===== config.mk =====
export PLATFORM = asap7
export DESIGN_NAME = stream_feeder
export DESIGN_NICKNAME = d
export VERILOG_FILES = /design/src/rtl/stream_feeder.sv
export SDC_FILE = /design/constraint.sdc
export NUM_CORES = 1
export LEC_CHECK = 0
export ABC_AREA = 1
export BUFFER_PORTS_ARGS = -buffer_cell BUFx3_ASAP7_75t_R
export CAP_MARGIN = 15
export CORE_MARGIN = 1
export CORE_UTILIZATION = 50
export CORNER = TC
export CTS_CLUSTER_SIZE = 10
export DETAILED_ROUTE_END_ITERATION = 8
export MAX_ROUTING_LAYER = M5
export PLACE_DENSITY = 0.78
export SYNTH_ARGS = -nofsm -noshare
export SYNTH_HDL_FRONTEND = slang
export SYNTH_SLANG_ARGS = --single-unit

===== constraint.sdc =====
# times in ps, capacitances in fF
create_clock -name clk -period 360 [get_ports clk]
set_clock_uncertainty 15 [all_clocks]
set_input_delay 18 -clock clk [delete_from_list [all_inputs] [get_ports clk]]
set_output_delay 18 -clock clk [all_outputs]
set_load 5 [all_outputs]

===== src/rtl/stream_feeder.sv =====
// stream_feeder: FIFO-buffered host byte stream framed as sod/data_out+en_out/eod with post-packet flush (in: clk, rst, s_data, s_valid, s_last; out: s_ready, sod, data_out, en_out, eod, busy; pkt_count only with STREAM_FEEDER_PKTCNT_EN)
module stream_feeder #(
  parameter int FIFO_DEPTH   = 16,
  parameter int FLUSH_CYCLES = 6
) (
  input  logic        clk,
  input  logic        rst,
  input  logic [7:0]  s_data,
  input  logic        s_valid,
  input  logic        s_last,
  output logic        s_ready,
  output logic        sod,
  output logic [7:0]  data_out,
  output logic        en_out,
  output logic        eod,
  output logic        busy
`ifdef STREAM_FEEDER_PKTCNT_EN
  ,
  output logic [15:0] pkt_count
`endif
);
  localparam int AW = $clog2(FIFO_DEPTH);
  localparam int CW = $clog2(FLUSH_CYCLES + 1);
  typedef enum logic [2:0] {IDLE, SOD, DATA, EOD, FLUSH} state_t;
  state_t state, state_d;
  logic [8:0] mem [FIFO_DEPTH];
  logic [AW-1:0] wr_ptr, rd_ptr;
  logic [AW:0] count;
  logic [CW-1:0] fcnt, fcnt_d;
  logic done, done_d, push, pop, empty, fl_end, sod_d, en_d, eod_d;
  logic [7:0] data_d;
  assign empty   = count == '0;
  assign s_ready = count != (AW+1)'(FIFO_DEPTH);
  assign push    = s_valid && s_ready;
  assign fl_end  = fcnt == CW'(FLUSH_CYCLES - 1);
  always_comb begin
    state_d = state;
    fcnt_d  = fcnt;
    pop     = 1'b0;
    sod_d   = 1'b0;
    eod_d   = 1'b0;
    case (state)
      IDLE: begin
        state_d = empty ? IDLE : SOD;
        sod_d   = !empty;
      end
      SOD: begin
        state_d = DATA;
        pop     = !empty;
      end
      DATA: begin
        state_d = done ? EOD : DATA;
        eod_d   = done;
        pop     = !done && !empty;
      end
      EOD: begin
        state_d = FLUSH;
        fcnt_d  = '0;
      end
      FLUSH: begin
        state_d = fl_end ? (empty ? IDLE : SOD) : FLUSH;
        sod_d   = fl_end && !empty;
        fcnt_d  = fl_end ? '0 : fcnt + 1'b1;
      end
      default: state_d = IDLE;
    endcase
    en_d   = pop;
    data_d = pop ? mem[rd_ptr][7:0] : data_out;
    done_d = pop ? mem[rd_ptr][8] : done && !eod_d;
  end
  always_ff @(posedge clk) begin
    if (rst) begin
      state    <= IDLE;
      fcnt     <= '0;
      done     <= 1'b0;
      sod      <= 1'b0;
      en_out   <= 1'b0;
      eod      <= 1'b0;
      busy     <= 1'b0;
      data_out <= '0;
    end else begin
      state    <= state_d;
      fcnt     <= fcnt_d;
      done     <= done_d;
      sod      <= sod_d;
      en_out   <= en_d;
      eod      <= eod_d;
      busy     <= state_d != IDLE;
      data_out <= data_d;
    end
  end
  always_ff @(posedge clk) begin
    if (rst) begin
      wr_ptr <= '0;
      rd_ptr <= '0;
      count  <= '0;
    end else begin
      wr_ptr <= push ? wr_ptr + 1'b1 : wr_ptr;
      rd_ptr <= pop ? rd_ptr + 1'b1 : rd_ptr;
      count  <= count + {{AW{1'b0}}, push} - {{AW{1'b0}}, pop};
    end
  end
  always_ff @(posedge clk) begin
    if (push && !rst) mem[wr_ptr] <= {s_last, s_data};
  end
`ifdef STREAM_FEEDER_PKTCNT_EN
  always_ff @(posedge clk) begin
    if (rst) pkt_count <= '0;
    else if (eod_d) pkt_count <= pkt_count + 16'd1;
  end
`endif
endmodule


===== asap7_excerpts/config.mk =====
# Excerpt of asap7/config.mk
# A value set with ?= is a default, which the design's own settings replace.
export DONT_USE_CELLS          = *x1p*_ASAP7* *xp*_ASAP7*
export DONT_USE_CELLS          += SDF* ICG*
export IO_PLACER_H             ?= M4
export IO_PLACER_V             ?= M5
export PLACE_DENSITY ?= 0.60
export MIN_ROUTING_LAYER       ?= M2
export MIN_CLK_ROUTING_LAYER   ?= M4
export MAX_ROUTING_LAYER       ?= M7

===== asap7_excerpts/tech.lef =====
# Excerpt of asap7/lef/asap7_tech_1x_201209.lef
LAYER M2
  TYPE ROUTING ;
  DIRECTION HORIZONTAL ;
  WIDTH 0.018 ;
  PITCH 0.045 0.036 ;
END M2
LAYER M3
  TYPE ROUTING ;
  DIRECTION VERTICAL ;
  PITCH 0.036 ;
  WIDTH 0.018 ;
END M3
LAYER M4
  TYPE ROUTING ;
  DIRECTION HORIZONTAL ;
  PITCH 0.048 ;
  WIDTH 0.024 ;
END M4
LAYER M5
  TYPE ROUTING ;
  DIRECTION VERTICAL ;
  PITCH 0.048 ;
  WIDTH 0.024 ;
END M5
LAYER M6
  TYPE ROUTING ;
  DIRECTION HORIZONTAL ;
  PITCH 0.064 ;
  WIDTH 0.032 ;
END M6
LAYER M7
  TYPE ROUTING ;
  DIRECTION VERTICAL ;
  PITCH 0.064 ;
  WIDTH 0.032 ;
  TYPE ROUTING ;
  DIRECTION VERTICAL ;
END M7
# Excerpt of asap7/lef/asap7sc7p5t_28_R_1x_220121a.lef
SITE asap7sc7p5t
  CLASS CORE ;
  SIZE 0.054 BY 0.270 ;
END asap7sc7p5t

===== asap7_excerpts/setRC.tcl =====
# Excerpt of asap7/setRC.tcl
# Resistance in kohm and capacitance in fF, per um of wire. Final timing uses extracted values instead.
set_layer_rc -layer M2 -resistance 4.62311E-02 -capacitance 1.84542E-01
set_layer_rc -layer M3 -resistance 3.63251E-02 -capacitance 1.53955E-01
set_layer_rc -layer M4 -resistance 2.03083E-02 -capacitance 1.89434E-01
set_layer_rc -layer M5 -resistance 1.93005E-02 -capacitance 1.71593E-01
set_layer_rc -layer M6 -resistance 1.18619E-02 -capacitance 1.76146E-01
set_layer_rc -layer M7 -resistance 1.25311E-02 -capacitance 1.47030E-01
set_wire_rc -signal -resistance 3.23151E-02 -capacitance 1.73323E-01
set_wire_rc -clock -resistance 5.13971E-02 -capacitance 1.44549E-01

===== asap7_excerpts/cells.lib =====
/* Parts of the Liberty data used for synthesis and timing (excerpt, values as in the source).
   Cells: for some kinds of gate, the type with the most instances after synthesis of run 1. It also
   covers part of the worst setup path after layout of run 1. Delay tables are given for some arcs
   of that path. Further tables are examples, with their first few index points only. Units and
   nominal conditions, the same in each file, are given once. Everything else is left out. */
/* asap7/lib/NLDM/asap7sc7p5t_OA_RVT_TT_nldm_211120.lib.gz */
library (asap7sc7p5t_OA_RVT_TT_nldm_211120) {
  delay_model : table_lookup;
  capacitive_load_unit (1,ff);
  leakage_power_unit : "1pW";
  time_unit : "1ps";
  voltage_unit : "1V";
  nom_temperature : 25;
  nom_voltage : 0.7;
  operating_conditions (PVT_0P7V_25C) {
    process : 1;
    temperature : 25;
    voltage : 0.7;
  }
  cell (OAI21x1_ASAP7_75t_R) {
    area : 0.11664;
    leakage_power () {
      value : 140.085;
    }
    pin (Y) {
      direction : output;
      function : "(!A1 * !A2) + (!B)";
    }
    pin (A1) {
      direction : input;
      capacitance : 1.1124;
    }
    pin (A2) {
      direction : input;
      capacitance : 0.952497;
    }
    pin (B) {
      direction : input;
      capacitance : 1.25069;
    }
  }
}
/* asap7/lib/NLDM/asap7sc7p5t_SEQ_RVT_TT_nldm_220123.lib */
library (asap7sc7p5t_SEQ_RVT_TT_nldm_220123) {
  lu_table_template (delay_template_7x7) {
    variable_1 : input_net_transition;
    variable_2 : total_output_net_capacitance;
  }
  power_lut_template (passive_power_template_7x1) {
    variable_1 : input_transition_time;
  }
  cell (DFFHQNx1_ASAP7_75t_R) {
    area : 0.2916;
    leakage_power () {
      value : 229.737;
    }
    pin (QN) {
      direction : output;
      function : "IQN";
      timing () {
        related_pin : "CLK";
        timing_sense : non_unate;
        timing_type : rising_edge;
        cell_fall (delay_template_7x7) {
          index_1 ("5, 10, 20, 40, 80, 160, 320");
          index_2 ("0.72, 1.44, 2.88, 5.76, 11.52, 23.04, 46.08");
          values ( \
            "45.3965, 50.6291, 58.9449, 71.3712, 92.0028, 130.155, 205.035", \
            "47.1353, 52.3665, 60.6831, 73.1098, 93.7363, 131.906, 206.78", \
            "50.4067, 55.6394, 63.9543, 76.3841, 97.0178, 135.181, 210.049", \
            "56.0443, 61.2689, 69.5821, 82.014, 102.663, 140.816, 215.688", \
            "63.7522, 69.0054, 77.3232, 89.7627, 110.403, 148.556, 223.446", \
            "74.2208, 79.4393, 87.7537, 100.194, 120.85, 159.017, 233.905", \
            "88.24, 93.4425, 101.744, 114.199, 134.848, 173.039, 247.907" \
          );
        }
      }
    }
    pin (CLK) {
      direction : input;
      capacitance : 0.474736;
      internal_power () {
        when : "(!D * !QN)";
        fall_power (passive_power_template_7x1) {
          index_1 ("5, 10, 20");
          values ( \
            "0.573837, 0.570405, 0.564506" \
          );
        }
      }
    }
    pin (D) {
      direction : input;
      capacitance : 0.558822;
    }
    ff (IQN,IQNN) {
      clocked_on : "CLK";
      next_state : "!D";
    }
  }
}
/* asap7/lib/NLDM/asap7sc7p5t_SIMPLE_RVT_TT_nldm_211120.lib.gz */
library (asap7sc7p5t_SIMPLE_RVT_TT_nldm_211120) {
  lu_table_template (delay_template_7x7_x1) {
    variable_1 : input_net_transition;
    variable_2 : total_output_net_capacitance;
  }
  cell (AND2x2_ASAP7_75t_R) {
    area : 0.08748;
    pin (Y) {
      direction : output;
      function : "(A * B)";
      timing () {
        related_pin : "B";
        timing_sense : positive_unate;
        timing_type : combinational;
        cell_fall (delay_template_7x7_x1) {
          index_1 ("5, 10, 20, 40, 80, 160, 320");
          index_2 ("1.44, 2.88, 5.76, 11.52, 23.04, 46.08, 92.16");
          values ( \
            "19.0076, 22.1021, 27.4, 37.0981, 55.9564, 93.4625, 168.359", \
            "20.6979, 23.8095, 29.1045, 38.8141, 57.6798, 95.1968, 170.106", \
            "24.3725, 27.4639, 32.7735, 42.4365, 61.305, 98.8263, 173.737", \
            "30.8326, 34.0313, 39.3245, 49.0644, 67.8802, 105.382, 180.273", \
            "39.9316, 43.3393, 48.9381, 58.8166, 77.7734, 115.191, 190.062", \
            "52.7046, 56.5145, 62.5248, 72.6568, 91.5942, 129.17, 203.843", \
            "70.514, 74.9035, 81.5415, 92.181, 111.274, 148.692, 223.792" \
          );
        }
      }
    }
    pin (A) {
      direction : input;
      capacitance : 0.483326;
    }
    pin (B) {
      direction : input;
      capacitance : 0.526322;
    }
  }
  cell (NAND2x1_ASAP7_75t_R) {
    area : 0.08748;
    leakage_power () {
      value : 91.2355;
    }
    pin (Y) {
      direction : output;
      function : "(!A) + (!B)";
      timing () {
        related_pin : "A";
        timing_sense : negative_unate;
        timing_type : combinational;
        cell_rise (delay_template_7x7_x1) {
          index_1 ("5, 10, 20, 40, 80, 160, 320");
          index_2 ("0.72, 1.44, 2.88, 5.76, 11.52, 23.04, 46.08");
          values ( \
            "10.3771, 13.3413, 19.1228, 30.5845, 53.379, 98.8811, 189.833", \
            "12.0925, 15.154, 20.9162, 32.3863, 55.2153, 100.62, 191.583", \
            "15.7507, 18.7545, 24.5881, 36.0576, 58.8838, 104.254, 195.214", \
            "21.3315, 25.3203, 32.1452, 43.7216, 66.2966, 111.945, 202.613", \
            "29.1912, 34.8475, 43.9521, 58.3469, 81.6269, 126.7, 217.199", \
            "40.4332, 48.1528, 60.5689, 80.4883, 110.823, 157.212, 247.532", \
            "57.4361, 67.6185, 84.5849, 111.54, 153.242, 214.379, 309.309" \
          );
        }
      }
    }
    pin (A) {
      direction : input;
      capacitance : 0.990183;
    }
    pin (B) {
      direction : input;
      capacitance : 0.990331;
    }
  }
}

# --- Cells and area after synthesis of run 1, for the excerpt's cell types ---
synth_cell_usage:
  columns: ["cell", "count", "total_area_um2"]
  rows:
  - ["DFFHQNx1", 180, 52.488]
  - ["NAND2x1", 141, 12.335]
  - ["OAI21x1", 128, 14.930]
  - ["AND2x2", 30, 2.624]
  - ["types not in the excerpt (24)", 478, 48.901]
  - ["total", 957, 131.278]

# --- Worst setup path after layout of run 1, arc by arc ---
# Loads are pin plus wire capacitance. Wire resistance can move a delay away from a plain table lookup.
layout_launch:
  path_kind: "reg2reg"
  launch_clk_at_ps: 86.1
layout_path_arcs:
  columns: ["cell", "pins", "edges", "input_wire_delay_ps", "input_slew_ps", "fanout", "load_fF", "arc_delay_ps"]
  rows:
  - ["DFFHQNx1", "CLK to QN", "rise to fall", 0.0, 19.2, 4, 3.56, 66.5]
  - ["NAND2x1", "A to Y", "fall to rise", 0.3, 40.3, 2, 2.46, 30.2]
  - ["NOR2x1", "B to Y", "rise to fall", 0.2, 33.9, 2, 1.67, 19.1]
  - ["NAND2x1", "B to Y", "fall to rise", 0.1, 20.0, 1, 1.20, 15.6]
  - ["AOI21x1", "A1 to Y", "rise to fall", 0.1, 20.6, 2, 2.57, 18.4]
  - ["NAND2x2", "A to Y", "fall to rise", 0.2, 23.1, 2, 2.10, 17.9]
  - ["AO21x1", "A1 to Y", "rise to rise", 0.1, 18.7, 1, 1.53, 23.4]
  - ["FAx1", "CI to CON", "rise to fall", 0.1, 18.1, 3, 2.27, 27.4]
  - ["AND2x2", "B to Y", "fall to fall", 0.1, 43.6, 3, 2.16, 33.2]
  - ["INVx1", "A to Y", "fall to rise", 0.2, 13.4, 2, 1.48, 13.0]
  - ["OAI21x1", "A2 to Y", "rise to fall", 0.1, 16.7, 2, 1.67, 13.4]
  - ["AOI21x1", "A2 to Y", "fall to rise", 0.1, 17.7, 1, 0.66, 13.2]
  - ["OA21x2", "B to Y", "rise to rise", 0.0, 25.5, 1, 0.62, 24.2]
layout_capture:
  t_arrival_ps: 403.1
  required_ps: 417.6
  slack_ps: 14.5

==> flow_metrics.tcl, run 1 <==
set metrics [dict create \
    status "finished, final reports clean" \
    ys_seq_elements 180 \
    critPathLaunch "state[2]" \
    cp_max_fo 4 \
    rr_endpoint "count[4]" \
    yosysUniqueCellTypes 28 \
    yosys_warnings 1 \
    drv_cap 0 \
    antenna_left 0 \
    synth_nets 970 \
    finalPower_mw 2.10 \
    core.rowCount 59 \
    cts_tree "built" \
    io_buffers 24 \
    start_util_pct 51.0 \
    drt_pass1_iterations 4 \
    cp-end-kind "flop" \
    ys.flop_type "DFFHQNx1" \
    fin_nets 998 \
    setup_violations 0 \
    synth_top_area_share_pct 40.0 \
    post-route-period-util_pct 96.0 \
    crit_slowest_cell "DFFHQNx1" \
    grt_pass1_wl_um 3730 \
    cpPeakStageDelay_ps 67 \
    root_buffer "BUFx4" \
    cp-start-kind "flop" \
    fin_hold_ws_ps 2.20 \
    io_pins 25 \
    syn2layout_area_growth_pct 7.74 \
    htree_levels 4 \
    leakagePower_nw 137 \
    synth.most_common_cell "DFFHQNx1" \
    r2r_slack_ps 14 \
    arrival_ps 403 \
    maxSlewHeadroom_pct 53.9 \
    required_ps 418 \
    dieArea_sq_um 331 \
    grt_pass1_vias 7469 \
    post-place-ws_ps 2.86 \
    dp_hpwl_um 1540 \
    die_w_um 18.2 \
    fin_crit_ps 346 \
    peakVddDrop_uv 9040 \
    synth.top_cells.by_count "DFFHQNx1, NAND2x1, OAI21x1, AOI21x1, AO21x1" \
    drt_iter0_drc 109 \
    clock_path_buffers 2 \
    synth_cells 957 \
    finalWorstSetupSlack_ps 14.5 \
    synthTopCellsByArea "DFFHQNx1, OAI21x1, AOI21x1" \
    die_h_um 18.2 \
    hold_class "primary input to flop" \
    synth_area_sq_um 131 \
    async_reset_ff_share_pct 0 \
    grt_overflow 0 \
    slew_viol_final 0 \
    globalRouteTotalUtil_pct 11.6 \
    seq_area_frac_synth_pct 40.0 \
    wire_per_inst_um 2.08 \
    fmax_mhz 2890 \
    cp_cell_sequence "NAND2x1 > NOR2x1 > NAND2x1 > AOI21x1 > NAND2x2 > AO21x1 > FAx1 > AND2x2 > INVx1 > OAI21x1 > AOI21x1 > OA21x2" \
    clk_latency_ps 87 \
    drc 0 \
    core-area_sq_um 257 \
    reg2reg_from "state[2]" \
    routabilityCongestion 0.601 \
    wl_m2_um 908 \
    vias_per_cell 7.22 \
    cellPowerDensity_nw_per_um2 14900 \
    worst_pin_slew_ps 148 \
    drive_above_1_share_pct 20.2 \
    hold_viol 0 \
    numCtsBuffers 17 \
    clk_pin_slew_ps 19 \
    dr_total_vias 8061 \
    cts_sinks 180 \
    wl_m4_um 170 \
    wl_um 2320 \
    crit_end "count[4]" \
    synth.largest_area_cell "DFFHQNx1" \
    grt_max_degree 40 \
    syn_avg_cell_area_sq_um 0.137 \
    dr_wl_m3_um 1210 \
    rr_worst_depth 12 \
    finalSetupTns_ps 0 \
    crit_type "flop to flop" \
    antenna_cells 0 \
]
[cell families (layout without fill, tap and decap cells)]
logic type	Yosys count	in the layout	share of synthesized area, %
fa+ha+maj	1	1	0.155
xor+xnor	1	1	0.122
buf+inv	108	149	7.27
compound gates	354	354	29.6
flops	180	180	40.0
simple gates	313	313	22.9
[routing by layer]
| layer | GRT usage (%) | vias to the layer above | share of wire [%] |
|---|---|---|---|
| M7 | - | - | 0 |
| M6 | - | 0 | 0 |
| M5 | 1.25 | 0 | 1.5 |
| M4 | 2.03 | 32 | 7.3 |
| M3 | 19.2 | 322 | 52 |
| M2 | 20.5 | 4494 | 39 |
| M1 | - | 3213 | - |
[where the power goes]
part           leakage, nW  switching, mW  internal [mW]  total (mW)
clock network         9.64          0.256          0.328       0.584
registers             39.1         0.0869          0.788       0.875
logic                 88.7          0.390          0.255       0.645
[critical path: cells and delay by family, from the launching register on]
kind	cells	cell delay [ps]
and+or+nand+nor	5	116
AOI/OAI and AO/OA	5	93
DFF	1	67
adders and majority gates	1	27
buffers and inverters	1	13
[how the worst min path moves through the flow]
stage	depth (start not counted)	endpoint	from	slack, ps
6_report	6	flop	rst	2
5_1_grt	6	flop	rst	0.7
3_3_place_gp	1	mem[15][3]	mem[15][3]	36
3_5_place_dp	1	mem[15][2]	mem[15][2]	36
2_1_floorplan	2	en_out	rst	24
4_1_cts	6	flop	rst	2
[cells in the final DEF (no fill, tap or decap), drive strengths merged]
master     n
DFFHQN   180
NAND2    159
OAI21    128
AOI21    121
BUF      100
NOR2      95
AO21      84
INV       44
AND2      32
OA21      15
AND3      12
OR3        9
CKINVDC    5
NAND3      4
AOI211     3
OA211      3
NOR3       2
XOR2       1
FA         1
[flip-flops by register name, summed over array words and instances (netlist names), named ones only]
signal,cells
mem,144
data_out,8
count,5
rd_ptr,4
wr_ptr,4
fcnt,3
state,3
busy,1
done,1
en_out,1
eod,1
sod,1
[final cells by class]
cell class / instances / area (sq um)
Inverter: 38 / 1.85
Multi-Input combinational cell: 669 / 69.3
Clock buffer: 21 / 5.12
Tap cell: 118 / 3.44
Fill cell: 1306 / 116
Sequential cell: 180 / 52.5
Clock inverter: 11 / 2.35
Timing Repair Buffer: 79 / 6.88
[per-stage QoR]
| stage | cells | utilization [%] | cell area [sq um] |
|---|---|---|---|
| detailed placement | 1050 | 51.0 | 131 |
| floorplan | 957 | - | 131 |
| CTS | 1108 | 54.7 | 141 |
| finish | 1116 | 55.0 | 141 |
| global route | 1116 | 55.0 | 141 |
| global placement | 1050 | 51.0 | 131 |
[timing repair]
action	in CTS	in global routing
endpoints found under the hold margin	177	0
setup endpoints to repair	0	34
hold buffers	26	0
setup buffers	0	8
resized for setup	0	1
Power figures use the tool's default switching activity.
==> inputs of run 2 (changes only) <==
--- a/config.mk
+++ b/config.mk
@@ -5,7 +5,6 @@
 export SDC_FILE = /design/constraint.sdc
 export NUM_CORES = 1
 export LEC_CHECK = 0
-export ABC_AREA = 1
 export BUFFER_PORTS_ARGS = -buffer_cell BUFx3_ASAP7_75t_R
 export CAP_MARGIN = 15
 export CORE_MARGIN = 1
==> flow_metrics.tcl, run 2 <==
set metrics [dict create \
    synth.largest_area_cell "DFFHQNx1" \
    reg.largest.list "mem x144, data_out x8, count x5" \
    cellPowerDensity_nw_per_um2 15100 \
    io_buffers 24 \
    syn_avg_cell_area_sq_um 0.132 \
    core-area_sq_um 238 \
    synth_area_sq_um 120 \
    io_pins 25 \
    hold_class "primary input to flop" \
    clock_path_buffers 2 \
    die_h_um 17.5 \
    drive_above_1_share_pct 30.7 \
    grt_pass1_vias 7068 \
    yosys_warnings 1 \
    drt_iter0_drc 282 \
    synth_cells 911 \
    vias_per_cell 7.10 \
    seq_area_frac_synth_pct 43.7 \
    arrival_ps 430 \
    fin_nets 984 \
    final_cell_mix "AO21x1, DFFHQNx1, NOR2x1" \
    post-route-period-util_pct 104 \
    dr_total_vias 7782 \
    wire_per_inst_um 1.98 \
    clk_latency_ps 86 \
    slew_viol_final 0 \
    grt_overflow 0 \
    dp_cells 1018 \
    cts.repair.resized 0 \
    ys.flop_type "DFFHQNx1" \
    fin_crit_ps 375 \
    grt_pass1_wl_um 3490 \
    fmax_mhz 2660 \
    start_util_pct 50.5 \
    leakagePower_nw 119 \
    ys_seq_elements 180 \
    clk_pin_slew_ps 17 \
    finalWorstSetupSlack_ps -15.5 \
    largest_reg_flops 144 \
    dieArea_sq_um 306 \
    drv_cap 0 \
    worst_pin_slew_ps 99.9 \
    fill_cells 1144 \
    drc 0 \
    synth.most_common_cell "AO21x1" \
    numCtsBuffers 17 \
    antenna_cells 0 \
    synth_nets 924 \
    syn2layout_area_growth_pct 9.33 \
    wl_um 2180 \
    setup_violations 2 \
    yosysUniqueCellTypes 35 \
    required_ps 415 \
    core.rowCount 57 \
    grt_max_degree 42 \
    status "finished with violations" \
    crit_type "flop to flop" \
    cp-start-kind "flop" \
    finish.utilization_pct 55.2 \
    cts_sinks 180 \
    fin_hold_ws_ps 1.97 \
    htree_levels 4 \
    cp-end-kind "flop" \
    hold_viol 0 \
    die_w_um 17.5 \
    cp_max_fo 3 \
    maxSlewHeadroom_pct 68.8 \
    layout.cells.most_common "AO21x1" \
    synth_top_area_share_pct 43.7 \
    final_cells 1096 \
    dp_hpwl_um 1390 \
    antenna_left 0 \
    synthTopCellsByArea "DFFHQNx1, AO21x1, NOR2x1" \
    violations "setup timing" \
    synth.top_cells.by_count "AO21x1, DFFHQNx1, NOR2x1, AND2x2, INVx1" \
    rsz0062_at_grt "yes" \
    root_buffer "BUFx4" \
    drt_pass1_iterations 4 \
    top_register "mem" \
    globalRouteTotalUtil_pct 11.6 \
    peakVddDrop_uv 6780 \
    routabilityCongestion 0.639 \
    cts_tree "built" \
    async_reset_ff_share_pct 0 \
]
[run 2: cell types whose count changed after synthesis, sizes merged, moves of 38 or more]
cell,before,now
AO21,84,196
AOI21,121,1
NAND2,159,45
NOR2,95,159
OAI21,128,0
OA211,3,41
[run 2: what timing repair did]
item,in CTS,in global routing
setup buffers,1,6
endpoints found under the hold margin,163,3
setup endpoints to repair,2,5
hold buffers,39,2
pin swaps,4,2
[run 2: critical path, cell delays in order, from the launching register on]
cell and delay (ps):
DFFHQNx1 59, INVx2 12, OR3x1 34, AOI221x1 23, XNOR2x2 41, OR2x2 25
FAx1 26, INVx1 24, OR4x2 45, OA21x2 20, XNOR2x2 26, NOR2x1 10
[run 2: report_power, final]
part / internal [mW] / total (mW) / switching (mW) / leakage (nW)
clock network: 0.298 / 0.514 / 0.216 / 8.03
logic: 0.343 / 0.599 / 0.256 / 71.0
registers: 0.790 / 0.871 / 0.0808 / 40.1
total: 1.43 / 1.98 / 0.552 / 119
[run 2: per-layer routing]
layer / global-route usage [%] / part of all wire [%] / vias up / wire length, um
M7: - / 0 / - / 0
M6: - / 0 / 0 / 0
M5: 1.91 / 1.4 / 0 / 31
M4: 2.28 / 9.2 / 38 / 200
M3: 17.2 / 48 / 366 / 1050
M2: 22.0 / 41 / 4217 / 897
M1: - / - / 3161 / -
[run 2: through the flow]
stage	power (mW)	setup slack [ps]	setup TNS, ps	instance area, sq um
2_1_floorplan	1.38	-31.8	-62.6	120
3_3_place_gp	1.46	-13.7	-26.8	122
3_5_place_dp	1.47	-17.8	-33.8	122
4_1_cts	1.98	-14.1	-27.2	130
5_1_grt	2.04	-26.5	-57.4	131
6_report	1.98	-15.5	-30.5	131
[run 2: logic make-up (layout without fill, tap and decap cells)]
kind of cell	count (synthesis)	after routing	synth area share [%]
AO/OA/AOI/OAI	280	280	23.2
XOR/XNOR	9	9	1.20
adder cells (fa/ha/maj)	1	1	0.170
buffers and inverters	124	195	7.81
flip-flops	180	180	43.7
AND/OR/NAND/NOR	317	317	23.9
[run 2: final timing paths]
check	startpoint	to	slack [ps]	depth (start not counted)
hold / removal	s_data[4]	mem[2][4]	2	4
setup reg to reg	state[0]	count[4]	-15	11
hold reg to reg	data_out[0]	data_out[0]	46	1
setup / recovery	state[0]	count[4]	-15	11
[run 2: area by class of cell]
class                   instances  area [sq um]  area share (%)
multi-input cells             607          58.1            44.3
flip-flops and latches        180          52.5            40.0
repair buffers                107          9.17            6.99
clock buffers                  26          5.15            3.92
well taps                     114          3.32            2.53
inverters                      58          2.57            1.96
clock inverters                 4         0.350           0.267
==> inputs of run 3 (changes only) <==
==> config.mk (replaced) <==
export PLATFORM = asap7
export DESIGN_NAME = stream_feeder
export DESIGN_NICKNAME = d
export VERILOG_FILES = /design/src/rtl/stream_feeder.sv
export SDC_FILE = /design/constraint.sdc
export NUM_CORES = 1
export LEC_CHECK = 0
export CAP_MARGIN = 15
export CORE_MARGIN = 1
export CORE_UTILIZATION = 50
export CORNER = TC
export CTS_CLUSTER_SIZE = 10
export DETAILED_ROUTE_END_ITERATION = 8
export DONT_BUFFER_PORTS = 1
export MAX_ROUTING_LAYER = M5
export PLACE_DENSITY = 0.77
export SYNTH_ARGS = -nofsm -noshare
export SYNTH_HDL_FRONTEND = slang
export SYNTH_SLANG_ARGS = --single-unit
==> flow_metrics.tcl, run 3 (synthesized netlist as in run 2, its figures left out) <==
set metrics [dict create \
    antenna_cells 0 \
    antenna_left 0 \
    globalRoute.busiestLayer "M2" \
    fin_nets 976 \
    root_buffer "BUFx4" \
    dp_hpwl_um 1360 \
    io_pins 25 \
    clock_path_buffers 2 \
    dp_cells 990 \
    fin_hold_ws_ps 3.20 \
    vias_per_cell 7.16 \
    finalWorstSetupSlack_ps -13.1 \
    wl_um 2220 \
    top_register "mem" \
    maxSlewHeadroom_pct 59.7 \
    arrival_ps 432 \
    violations "setup timing" \
    fmax_mhz 2680 \
    cp-end-kind "flop" \
    crit_slowest_cell "DFFHQNx1" \
    wire_per_inst_um 2.03 \
    cts.repair.resized 0 \
    routabilityCongestion 0.621 \
    cts_tree "built" \
    clk_pin_slew_ps 18 \
    drt_iter0_drc 181 \
    io_buffers 0 \
    numCtsBuffers 17 \
    cp-start-kind "flop" \
    post-place-ws_ps -16.5 \
    dieArea_sq_um 306 \
    peakVddDrop_uv 6780 \
    dr_wl_m3_um 1080 \
    largest_reg_flops 144 \
    syn2layout_area_growth_pct 9.34 \
    cp_max_fo 3 \
    clk_latency_ps 87 \
    globalRouteTotalUtil_pct 11.6 \
    slew_viol_final 0 \
    use_m4_pct 2.25 \
    drc 0 \
    die_h_um 17.5 \
    hold_viol 0 \
    reg.largest.list "mem x144, data_out x8, count x5" \
    cp_cell_sequence "INVx2 > OR3x1 > AOI221x1 > XNOR2x2 > OR2x2 > FAx1 > INVx1 > OA21x2 > AO21x1 > XOR2x2 > AND2x2" \
    rsz0062_at_grt "yes" \
    wl_m2_um 895 \
    crit_buf_inv 2 \
    grt_use_m3_pct 17.5 \
    dr_total_vias 7807 \
    core.rowCount 57 \
    cts_sinks 180 \
    start_util_pct 50.5 \
    cpPeakStageDelay_ps 58 \
    path_delay_family "simple AND/OR/NAND/NOR gates" \
    final_cell_mix "AO21x1, DFFHQNx1, NOR2x1" \
    required_ps 419 \
    crit_type "flop to flop" \
    status "finished with violations" \
    layout.cells.most_common "AO21x1" \
    grt_max_degree 97 \
    m2_usage_pct 22.1 \
    drive_above_1_share_pct 30.2 \
    cellPowerDensity_nw_per_um2 15400 \
    drt_pass1_iterations 4 \
    fin_crit_ps 373 \
    finalSetupTns_ps -25.4 \
    grt_overflow 0 \
    core-area_sq_um 238 \
    drv_cap 0 \
    grt_pass1_wl_um 3470 \
    htree_levels 4 \
    leakagePower_nw 117 \
    setup_violations 2 \
    wl_m4_um 212 \
    hold_class "primary input to flop" \
    grt_pass1_vias 7007 \
    worst_pin_slew_ps 129 \
    die_w_um 17.5 \
    final_cells 1090 \
    post-route-period-util_pct 104 \
]
run 3: changes by cell type in the layout (fill, tap and decap cells not counted), sizes merged:
cell | before | now
INV | 62 | 65
BUF | 133 | 122
CKINVDC | 0 | 2
run 3: layer usage:
metal	up-vias	part of all wire [%]
M1	3147	-
M2	4237	40
M3	398	49
M4	25	9.6
M5	0	1.3
M6	0	0
M7	-	0
run 3: final timing paths:
| kind | from | to | slack, ps | cells after the start |
|---|---|---|---|---|
| worst min register to register | data_out[3] | data_out[3] | 43 | 1 |
| worst min-delay path | rst | mem[4][5] | 3 | 5 |
| worst max register to register | state[0] | count[3] | -13 | 11 |
| worst max-delay path | state[0] | count[3] | -13 | 11 |
run 3: timing repair:
| item | CTS | global route |
|---|---|---|
| hold buffers | 65 | 1 |
| endpoints found under the hold margin | 180 | 2 |
| pin swaps | 2 | 2 |
| setup buffers | 2 | 2 |
| endpoints found under the setup margin | 2 | 3 |
run 3: power breakdown:
| part | internal, mW | total, mW | switching, mW |
|---|---|---|---|
| registers | 0.789 | 0.869 | 0.0799 |
| logic | 0.330 | 0.585 | 0.255 |
| clock network | 0.326 | 0.562 | 0.236 |
run 3: layout make-up:
type,instances,area [sq um]
fill,1115,106
multi-input combinational,607,58.1
sequential,180,52.5
timing repair buffer,99,8.11
clock buffer,23,5.29
tap,114,3.32
inverter,58,2.57
clock inverter,9,1.28
run 3: tightest hold or removal path, stage by stage:
cell and delay [ps]:
OR3x1 12, BUFx2 17, INVx1 7, AND4x2 33, AO21x1 29
run 3: metrics by stage:
stage / instance area (sq um) / power, mW / util, %
floorplan: 120 / 1.38 / -
global placement: 120 / 1.44 / 50.3
detailed placement: 120 / 1.44 / 50.3
CTS: 131 / 2.02 / 55.2
global route: 131 / 2.07 / 55.2
finish: 131 / 2.02 / 55.2
